**config.mk**
```make
export PLATFORM = ihp-sg13g2
export DESIGN_NAME = add4simd_sched
export DESIGN_NICKNAME = d
export VERILOG_FILES = /design/src/rtl/add4simd_sched.sv
export SDC_FILE = /design/constraint.sdc
export NUM_CORES = 1
export LEC_CHECK = 0
export ABC_CLOCK_PERIOD_IN_PS = 8100
export BUFFER_PORTS_ARGS = -buffer_cell sg13g2_buf_2
export CORE_ASPECT_RATIO = 0.5
export CORE_MARGIN = 20
export CORE_UTILIZATION = 59
export DETAILED_ROUTE_END_ITERATION = 10
export GPL_TIMING_DRIVEN = 1
export PLACE_DENSITY = 0.94
export RECOVER_POWER = 25
export SETUP_SLACK_MARGIN = 0.15
export SKIP_LAST_GASP = 1
export SLEW_MARGIN = 20
export SYNTH_ARGS = -nofsm -noshare
export SYNTH_HDL_FRONTEND = slang
export SYNTH_SLANG_ARGS = --single-unit
```
**constraint.sdc**
```tcl
create_clock -name clk -period 8.1 [get_ports clk]
set_input_delay 0.81 -clock clk [delete_from_list [all_inputs] [get_ports clk]]
set_output_delay 0.81 -clock clk [all_outputs]
set_load 0.1 [all_outputs]
```
**src/rtl/add4simd_sched.sv**
```systemverilog
// add4simd_sched: gathers up to four scalar 12-bit add requests, packs them
// into one 4-lane SIMD operation on a shared adder, captures the packed sum
// after LAT cycles and hands the lane sums back out one at a time with tags.
module add4simd_sched #(
  parameter int TAG_W   = 4,
  parameter int LAT     = 1,
  parameter int TIMEOUT = 8
) (
  input  logic             clk,
  input  logic             rst,
  input  logic             ce,
  input  logic             in_valid,
  output logic             in_ready,
  input  logic [11:0]      in_a,
  input  logic [11:0]      in_b,
  input  logic [TAG_W-1:0] in_tag,
  input  logic             flush,
  output logic [47:0]      simd_a,
  output logic [47:0]      simd_b,
  output logic             simd_issue,
  input  logic [47:0]      simd_result,
  output logic             out_valid,
  input  logic             out_ready,
  output logic [11:0]      out_sum,
  output logic [TAG_W-1:0] out_tag
);

  typedef enum logic [1:0] {
    S_FILL  = 2'd0,
    S_ISSUE = 2'd1,
    S_WAIT  = 2'd2,
    S_DRAIN = 2'd3
  } state_t;

  localparam logic [2:0] LAT_C    = 3'(LAT);
  localparam logic [7:0] TMO_LAST = 8'(TIMEOUT - 1);

  state_t r_state;
  state_t w_next;

  // Lane 0 sits at the top of each packed array, matching the adder's lane map.
  logic [0:3][11:0]      r_a;
  logic [0:3][11:0]      r_b;
  logic [0:3][11:0]      r_res;
  logic [0:3][TAG_W-1:0] r_tag;
  logic [3:0]            r_mask;
  logic [2:0]            r_count;
  logic [7:0]            r_timer;
  logic [2:0]            r_wait;
  logic [1:0]            r_lane;

  logic       w_accept;
  logic       w_full;
  logic       w_batch;
  logic       w_capture;
  logic       w_pop;
  logic       w_last;
  logic [1:0] w_lane_nx;

  // Handshake strobes are qualified by ce so a frozen block never transfers.
  assign in_ready   = ce & ~rst & (r_state == S_FILL);
  assign simd_issue = ce & (r_state == S_ISSUE);
  assign out_valid  = ce & (r_state == S_DRAIN);

  // Lane registers feed the adder directly; unused lanes stay cleared.
  assign simd_a  = r_a;
  assign simd_b  = r_b;
  assign out_sum = r_res[r_lane];
  assign out_tag = r_tag[r_lane];

  assign w_accept  = in_valid & in_ready;
  assign w_full    = w_accept & (r_count == 3'd3);
  assign w_batch   = (r_count != 3'd0) & ((r_timer == TMO_LAST) | flush);
  assign w_capture = ((r_state == S_ISSUE) & (LAT_C == 3'd0)) |
                     ((r_state == S_WAIT) & (r_wait == LAT_C));
  assign w_pop     = out_valid & out_ready;
  assign w_lane_nx = r_lane + 2'd1;
  assign w_last    = (r_lane == 2'd3) | ~r_mask[w_lane_nx];

  // State register.
  always_ff @(posedge clk or posedge rst) begin
    if (rst) begin
      r_state <= S_FILL;
    end else if (ce) begin
      r_state <= w_next;
    end
  end

  // Next-state decode for the fill / issue / wait / drain sequence.
  always_comb begin
    w_next = r_state;
    case (r_state)
      S_FILL: begin
        if (ce & (w_full | w_batch)) w_next = S_ISSUE;
        else                         w_next = S_FILL;
      end
      S_ISSUE: begin
        if (!ce)                   w_next = S_ISSUE;
        else if (LAT_C == 3'd0)    w_next = S_DRAIN;
        else                       w_next = S_WAIT;
      end
      S_WAIT: begin
        if (ce & w_capture) w_next = S_DRAIN;
        else                w_next = S_WAIT;
      end
      S_DRAIN: begin
        if (w_pop & w_last) w_next = S_FILL;
        else                w_next = S_DRAIN;
      end
      default: w_next = S_FILL;
    endcase
  end

  // Batch datapath: lane fill, partial-batch timer, latency count, capture, drain.
  always_ff @(posedge clk or posedge rst) begin
    if (rst) begin
      r_a     <= 48'd0;
      r_b     <= 48'd0;
      r_res   <= 48'd0;
      r_tag   <= '0;
      r_mask  <= 4'd0;
      r_count <= 3'd0;
      r_timer <= 8'd0;
      r_wait  <= 3'd0;
      r_lane  <= 2'd0;
    end else if (ce) begin
      case (r_state)
        S_FILL: begin
          if (w_accept) begin
            r_a[r_count[1:0]]    <= in_a;
            r_b[r_count[1:0]]    <= in_b;
            r_tag[r_count[1:0]]  <= in_tag;
            r_mask[r_count[1:0]] <= 1'b1;
            r_count              <= r_count + 3'd1;
          end
          if (r_count == 3'd0) r_timer <= 8'd0;
          else                 r_timer <= r_timer + 8'd1;
          r_wait <= 3'd1;
          r_lane <= 2'd0;
        end
        S_ISSUE: begin
          if (w_capture) r_res <= simd_result;
        end
        S_WAIT: begin
          if (w_capture) r_res  <= simd_result;
          else           r_wait <= r_wait + 3'd1;
        end
        S_DRAIN: begin
          if (out_ready) begin
            if (w_last) begin
              r_a     <= 48'd0;
              r_b     <= 48'd0;
              r_mask  <= 4'd0;
              r_count <= 3'd0;
              r_timer <= 8'd0;
              r_lane  <= 2'd0;
            end else begin
              r_lane <= w_lane_nx;
            end
          end
        end
        default: r_lane <= r_lane;
      endcase
    end
  end

endmodule

```
==> Yosys cells after proc, flatten, opt, wreduce, memory -nomap -nowiden <==
Cells that the tools add are included.
{ "totals": {"ff_bits": 182, "wordCells": 121} }
{ "classes": {"addsub": 4, "magnitude_cmp": 6, "eq_ne": 11, "muxes": 44, "n_bitwise": 20, "reduce_logical": 14} }
{ "ops": {"columns": ["operator", "count"], "rows": [
  ["2-to-1 mux 48 bit", 4],
  ["one-hot mux 48 bit (2 select lines)", 2],
  ["bitwise mux 48 bit", 2],
  ["2-to-1 mux 12 bit", 3],
  ["binary-select mux 12 bit (select 2 bit)", 1],
  ["demux 12 bit (select 2 bit)", 1],
  ["2-to-1 mux 4 bit", 6],
  ["2-to-1 mux 8 bit", 3],
  ["bitwise mux 16 bit", 1],
  ["one-hot mux 8 bit (2 select lines)", 1],
  ["AND 1 bit", 12],
  ["2-to-1 mux 3 bit", 4],
  ["one-hot mux 3 bit (2 select lines)", 2],
  ["AND reduction 3 bit", 4],
  ["adder 8 x 1 -> 8 bit (second input constant)", 1],
  ["binary-select mux 4 bit (select 2 bit)", 1],
  ["demux 4 bit (select 2 bit)", 1],
  ["equality test 8 x 3 -> 1 bit (second input constant)", 1],
  ["!= test 2 bit (second input constant)", 4],
  ["one-hot mux 2 bit (4 select lines)", 1],
  ["one-hot mux 4 bit (2 select lines)", 1],
  ["adder 3 x 1 -> 3 bit (second input constant)", 2],
  ["equality test 2 bit (second input constant)", 3],
  [">= comparator 3 bit (second input constant)", 2],
  ["24 further kinds", 36]
]} }

==> Longest topological paths before layout <==
Gate-level depths: netlist of the first run.
{ "logic_depth": {"depth_word": 9, "mapped_depth": 11, "depth_no_buf": 5} }

==> Worst setup path after synthesis of the first run <==
Ideal clock, no wire load.
{ "synth_timing": {"path_type": "input to register", "from": "in rst", "to": "reg r_tag[12] in the netlist's numbering", "setup_time_ns": 0.122, "arrival_time_ns": 4.523, "t_required_ns": 7.978, "path_slack_ns": 3.455, "stages": 4, "cell_sequence": "inv_1 nand4_1 nor2_1 mux2_1"} }
{ "synth_via": {"elab_chain_len": 5} }
{ "synth_lines": {"columns": ["element", "line_no", "text"], "rows": [
  ["start, declared", "10", "input logic rst,"],
  ["NOT 1 bit", "61", "assign in_ready = ce & ~rst & (r_state == S_FILL);"],
  ["AND 1 bit (2 in a row)", "61", null],
  ["AND 1 bit", "71", "assign w_accept = in_valid & in_ready;"],
  ["AND reduction 3 bit (no source line)", null, null],
  ["end signal, assigned by index", "132", "r_tag[r_count[1:0]] <= in_tag;"],
  ["end, declared", "45", "logic [0:3][TAG_W-1:0] r_tag;"]
]} }
No other way between the ends.
A chain may end at the register's enable or synchronous reset.

==> Worst setup path after layout of the first run <==
{ "layout_timing": {"from": "reg r_lane[0]", "to": "out out_sum[3]"} }
{ "layout_via": {"elab_chain_len": 4} }
{ "layout_lines": {"columns": ["element", "line_no", "text"], "rows": [
  ["start, declared", "50", "logic [1:0] r_lane;"],
  ["start signal, assigned", "158", "r_lane <= w_lane_nx;"],
  ["start signal, assigned", "162", "default: r_lane <= r_lane;"],
  ["NOT 2 -> 3 bit (not written as such)", "68", "assign out_sum = r_res[r_lane];"],
  ["binary-select mux 12 bit (select 2 bit)", "68", null],
  ["2-to-1 mux 12 bit (not written as such) (2 in a row)", "68", null],
  ["end, declared", "24", "output logic [11:0] out_sum,"]
]} }
No other way between the ends. The select of a mux whose other input is x is not followed.

==> results of run 1 <==
## worst max path at each step
stage	from	endpoint	slack, ns
floorplan	rst	r_tag[12]	3.46
global placement	ce	simd_a[46]	5.47
detailed placement	ce	simd_a[46]	5.33
CTS	r_lane[0]	out_sum[3]	5.38
global route	r_lane[0]	out_sum[4]	5.29
finish	r_lane[0]	out_sum[3]	5.42
## worst reg2reg max path, delay by kind of cell, from the launching register on
| family | cells | stage delay (ns) |
|---|---|---|
| buffers and inverters | 6 | 1.21 |
| AOI/OAI and AO/OA | 2 | 0.25 |
| and+or+nand+nor | 2 | 0.72 |
| DFF | 1 | 0.21 |
## registers in the layout, summed over array words and instances (netlist names), 3 cells and up
register / count
r_res: 48
r_count: 3
simd_b: 48
r_tag: 16
simd_a: 48
r_timer: 8
r_wait: 3
r_mask: 3
## Yosys cell counts
cell	instances
nor3_1	5
and4_1	2
nor2_2	1
buf_1	15
buf_2	23
buf_8	7
buf_4	13
nand2b_1	13
dfrbpq_1	181
nor3_2	1
or4_1	1
inv_1	10
mux4_1	16
nor2_1	36
a21oi_2	1
o21ai_1	98
a21o_1	27
buf_16	3
mux2_1	66
a21oi_1	12
nand3_1	74
nor4_2	3
nor2b_1	2
nand4_1	7
and2_1	3
nand3b_1	3
and3_1	3
nor4_1	1
or2_1	2
nand2_1	62
a22oi_1	1
## metal layers
metal | wire length, µm | vias up
Metal5 | 93 | -
Metal4 | 3670 | 20
Metal3 | 14000 | 550
Metal2 | 19800 | 3494
Metal1 | - | 3185
## stage by stage
step / instance area (µm²) / hold slack [ns] / total power [mW] / worst slack, ns / util, %
after floorplan: 14800 / 0.266 / 2.99 / 3.46 / -
after global placement: 16400 / 0.276 / 3.25 / 5.47 / 69.5
after detailed placement: 16400 / 0.280 / 3.29 / 5.33 / 69.5
after CTS: 18000 / 0.293 / 4.21 / 5.38 / 76.1
after global routing: 17900 / 0.303 / 4.32 / 5.29 / 75.8
final: 17900 / 0.295 / 4.21 / 5.42 / 75.8
## power by group through the flow
stage / Sequential [mW] / Combinational [mW] / Clock (mW)
2_1_floorplan: 2.34 / 0.652 / 0
3_3_place_gp: 1.80 / 1.45 / 0
3_5_place_dp: 1.81 / 1.48 / 0
4_1_cts: 1.81 / 1.52 / 0.885
5_1_grt: 1.83 / 1.57 / 0.923
6_report: 1.81 / 1.51 / 0.888
## area by class of cell
type | count | area [µm²]
Sequential cell | 181 | 8870
Fill cell | 835 | 5730
Multi-Input combinational cell | 440 | 5050
Timing Repair Buffer | 287 | 2400
Clock buffer | 49 | 1500
Clock inverter | 11 | 59.9
Inverter | 10 | 54.4
## cell usage in the layout (no fill, tap or decap), drive strengths merged
| cell | instances |
|---|---|
| inv | 21 |
| o21ai | 98 |
| mux2 | 66 |
| nor2 | 37 |
| dfrbpq | 181 |
| or4 | 1 |
| a21oi | 13 |
| a22oi | 1 |
| mux4 | 16 |
| nand2b | 13 |
| and3 | 3 |
| nor2b | 2 |
| nor4 | 4 |
| nor3 | 6 |
| nand2 | 62 |
| nand4 | 7 |
| and4 | 2 |
| nand3b | 3 |
| nand3 | 74 |
| or2 | 2 |
| a21o | 27 |
| and2 | 3 |
| buf | 336 |
## cell families (layout without fill, tap and decap cells)
logic type	count (synthesis)	in the layout	share of synthesized area (%)
AOI/OAI and AO/OA	139	139	9.22
buffers and inverters	71	357	5.82
DFF	181	181	59.9
muxes	82	82	12.2
and+or+nand+nor	219	219	12.9
==> out/qor.txt, run 1 <==
leading post-synthesis cells by cell area - dfrbpq_1 60%, mux2_1 8.1%, o21ai_1 6.0%, nand3_1 4.5%, mux4_1 4.1%
Min-Delay Path Depth - 2
Max Freq - 373 MHz
worst-margin pin slew - 0.743 ns
busiest grt layer - Metal2
max-cap viol count - 0
cell area after synthesis - 14,800 µm²
final-report max-slew violation count - 0
TAP cells - 0
n_diodes - 0
crit path launch type - flop
wire per inst - 38.5 µm
cell count along the critical path - 4
sequential fraction of the synthesis area - 59.9%
Metal4 Use GR - 1.61%
synth warn - 1
CTS tree - built
gpl congestion - 0.513
WP buf/inv - 3
Die ar. - 40,100 µm²
vias in the first global route - 7,117
Synth top area share - 59.9%
TritonCTS Buffers - 49
CTS-repair resized insts - 0
IO Port Bufs - 196
Top delay family on crit path - buffers and inverters
CTS Buffer Depth - 3
root buffer cell - buf_8
setup total negative slack - 0 ns
die width - 264 µm
Final period util - 33.1%
setup bufs post-CTS - 0
Global Route Metal2 Usage - 32.4%
Nets - 1,051
1st-iter DRT viols - 773
status - finished, violations left
Reg2Reg Depth - 10
Post-Syn Area per Cell - 21.4 µm²
RSZ-0062 raised after global routing - no
R2R Path Start - r_state[1]
failing checks - max-fanout violations
Leakage - 522 nW
Yosys reg bits - 181
Clock transition at path regs - 0.03 ns
grt Metal3 use - 16.4%
grt total ovfl - 0
total wire length - 37,600 µm
Syn Nets - 774
clock network fraction of total power - 21.1%
RR Endpoint - simd_a[5]
area delta synth->final - 21.1%
slowest CP cell - buf_1
Hold Fails Final Rpt - 0
Finish-stage setup viols - 0
layout cell share with drive strength beyond 1 - 23.3%
hold wc startpoint - simd_a[17]
largest net degree at the start of global routing - 17
Die Y - 152 µm
Worst EP required - 7.29 ns
CP dominant cell by count - buf_1
Comb power frac - 35.9%
DR vias/cell - 7.41
# hold bufs at CTS - 0
largest area contributor in the netlist - dfrbpq_1
antenna violations before repair - 0
clk_skew - 0.00586 ns
Global Route Usage Sum - 12.1%
CP arrival - 1.87 ns
fin cells - 978
Power Density - 235 nW/µm²
CP Cell Sequence - buf_1 > buf_1 > mux4_1 > buf_2
switching share of power - 37.5%
H-Tree Depth - 5
DP Wirelength - 25,700 µm
first-pass iteration count of the detailed router - 5
Setup crit end kind - output port
global-route wire length before repair - 56,300 µm
WHS Endpoint - simd_a[17]
slowest stage delay, CP - 0.37 ns
Reg power frac - 43.0%
flop2flop setup slack - 5.56 ns
Inst Count DP - 918
Starting Density - 62.6%
Max transition margin - 70.3%
min Tclk post-route - 2.68 ns
sw power - 1.58 mW
drc violations - 0
core area - 23,700 µm²
Max IR drop VDD - 2.86 mV
pins over their fanout limit - 1
CTS sink count - 181
I/O Pins - 197
Int Pwr - 2.63 mW
# rows - 28
Gate Count Post-Synth - 692
crit path kind - reg -> out
worst-path fanout max - 7
worst skew pair latency - 0.37 ns
Antenna Violating Nets Remaining - 0
Yosys cell types - 31
via count - 7,249
Min-Delay Path Class - reg -> reg
Note: power is estimated with default switching activity, not from simulation.
==> run 2, diff against run 1 <==
Settings changed: ABC_CLOCK_PERIOD_IN_PS 8100 to 2200, CORE_UTILIZATION 59 to 49, PLACE_DENSITY 0.94 to 0.84.
Clock period 8.1 ns to 2.2 ns, I/O delays scaled along.
==> run 2 against run 1 <==
Critical endpoint is now out_sum[6]. The run still ends with max-fanout violations unresolved. Setup slack lost 5.1 ns. Total power grew to 3.6 times the previous value. Combinational power grew to 3.6 times the previous value. Global-route usage shrank 2.9 points. Routed wire length shrank 12%. Register-to-register slack lost 5.2 ns. Sequential power grew to 3.7 times the previous value. Clock skew grew 0.0027 ns. Cell area grew 0.55%.
==> out/qor.txt, run 2 (synthesized netlist as in run 1, its figures left out) <==
Antenna Violating Nets Remaining - 0
Reg2Reg Depth - 9
DP Wirelength - 24,900 µm
total wire length - 33,000 µm
FILL cells - 1,300
most common cell after layout, fill and taps aside - buf_2
worst-path fanout max - 8
slowest stage delay, CP - 0.32 ns
root buffer cell - buf_8
slowest CP cell - buf_1
fin util - 62.8%
Die Y - 163 µm
via count - 6,618
first-pass iteration count of the detailed router - 4
CTS sink count - 181
global-route wire length before repair - 50,200 µm
antenna violations before repair - 0
wire per inst - 33.7 µm
pins over their fanout limit - 1
hold slack - 0.0304 ns
FF+latch area - 8870 µm²
R2R Path Start - r_state[0]
failing checks - max-fanout violations
CTS Buffer Depth - 3
Min-Delay Path Class - in -> reg
# rows - 31
1st-iter DRT viols - 457
H-Tree Depth - 5
worst-margin pin slew - 0.500 ns
Max Freq - 527 MHz
Metal4 WL post-DR - 1510 µm
Min-Delay Path Depth - 3
CTS tree - built
Die ar. - 46,600 µm²
IO Port Bufs - 196
most frequent cells in the layout - 198 x buf_2, 181 x dfrbpq_1, 98 x o21ai_1, 90 x buf_1, 74 x nand3_1
max-cap viol count - 0
status - finished, violations left
crit path launch type - flop
hold wc startpoint - in_a[7]
area delta synth->final - 21.8%
core area - 28,700 µm²
Inst Count DP - 920
largest net degree at the start of global routing - 17
crit path kind - reg -> out
Final period util - 86.3%
final-report max-slew violation count - 0
Finish-stage setup viols - 0
CP Cell Sequence - buf_1 > buf_1 > mux4_1 > buf_2
TritonCTS Buffers - 49
layout cell share with drive strength beyond 1 - 25.9%
Worst EP required - 1.98 ns
Multi-input gate area - 5080 µm²
vias in the first global route - 6,628
# hold bufs at CTS - 0
grt total ovfl - 0
min Tclk post-route - 1.90 ns
Hold Fails Final Rpt - 0
Max IR drop VDD - 15.5 mV
fin cells - 980
CP dominant cell by count - buf_1
Starting Density - 51.5%
Setup crit end kind - output port
Global Route Usage Sum - 9.28%
die width - 286 µm
n_diodes - 0
DR vias/cell - 6.75
clk_skew - 0.00861 ns
CP startpoint - r_lane[1]
I/O Pins - 197
Max transition margin - 80.1%
setup bufs post-CTS - 0
CP arrival - 1.68 ns
setup total negative slack - 0 ns
Metal2 WL - 18,800 µm
drc violations - 0
Metal3 routed WL - 12,700 µm
CTS-repair resized insts - 0
Nets - 1,053
RSZ-0062 raised after global routing - no
Leakage - 820 nW
worst skew pair latency - 0.37 ns
TAP cells - 0
Power Density - 850 nW/µm²
Final Power - 15.3 mW
Clock transition at path regs - 0.03 ns
gpl congestion - 0.495
==> run 2: changes by cell type in the layout (fill, tap and decap cells not counted) <==
cell | previous run | this run
buf_8 | 33 | 34
a21oi_2 | 0 | 1
nor4_2 | 1 | 3
buf_2 | 176 | 198
buf_1 | 111 | 90
a21oi_1 | 13 | 12
nor4_1 | 3 | 1
==> run 2: metrics by stage <==
stage / instance area, µm² / setup slack [ns]
after floorplan: 14800 / 0.446
after global placement: 16500 / 0.497
final: 18000 / 0.302
after detailed placement: 16500 / 0.408
after global routing: 18000 / 0.197
after CTS: 18000 / 0.275
==> run 2: routing by layer <==
metal   part of all wire (%)  GRT usage (%)
Metal2                    57           25.9
Metal3                    39           12.7
Metal4                   4.6          0.189
Metal5                     0              0
==> run 2: layout make-up <==
cell class,instances,share of cell area [%]
inverter,10,0.302
clock inverter,11,0.332
sequential,181,49.2
multi-input combinational,440,28.2
clock buffer,49,8.34
timing repair buffer,289,13.7
==> run 2: path summary, 6_finish.rpt <==
check | endpoint | slack (ns)
min reg2reg | simd_a[1] | 0.29
max in group asynchronous | r_res[17] | 0.96
max reg2reg | simd_b[1] | 0.37
min in group asynchronous | r_tag[7] | 0.39
max | out_sum[6] | 0.30
min | simd_a[7] | 0.03
==> run 2: worst max-delay path: cells and delay by family, from the launching register on <==
family | cells | cell delay [ns]
buf+inv | 3 | 0.83
flops | 1 | 0.28
mux | 1 | 0.20
==> run 2: report_power, final <==
part,switching (mW),total [mW],internal [mW]
logic,4.08,5.47,1.40
clock network,1.05,3.23,2.17
registers,0.485,6.64,6.16
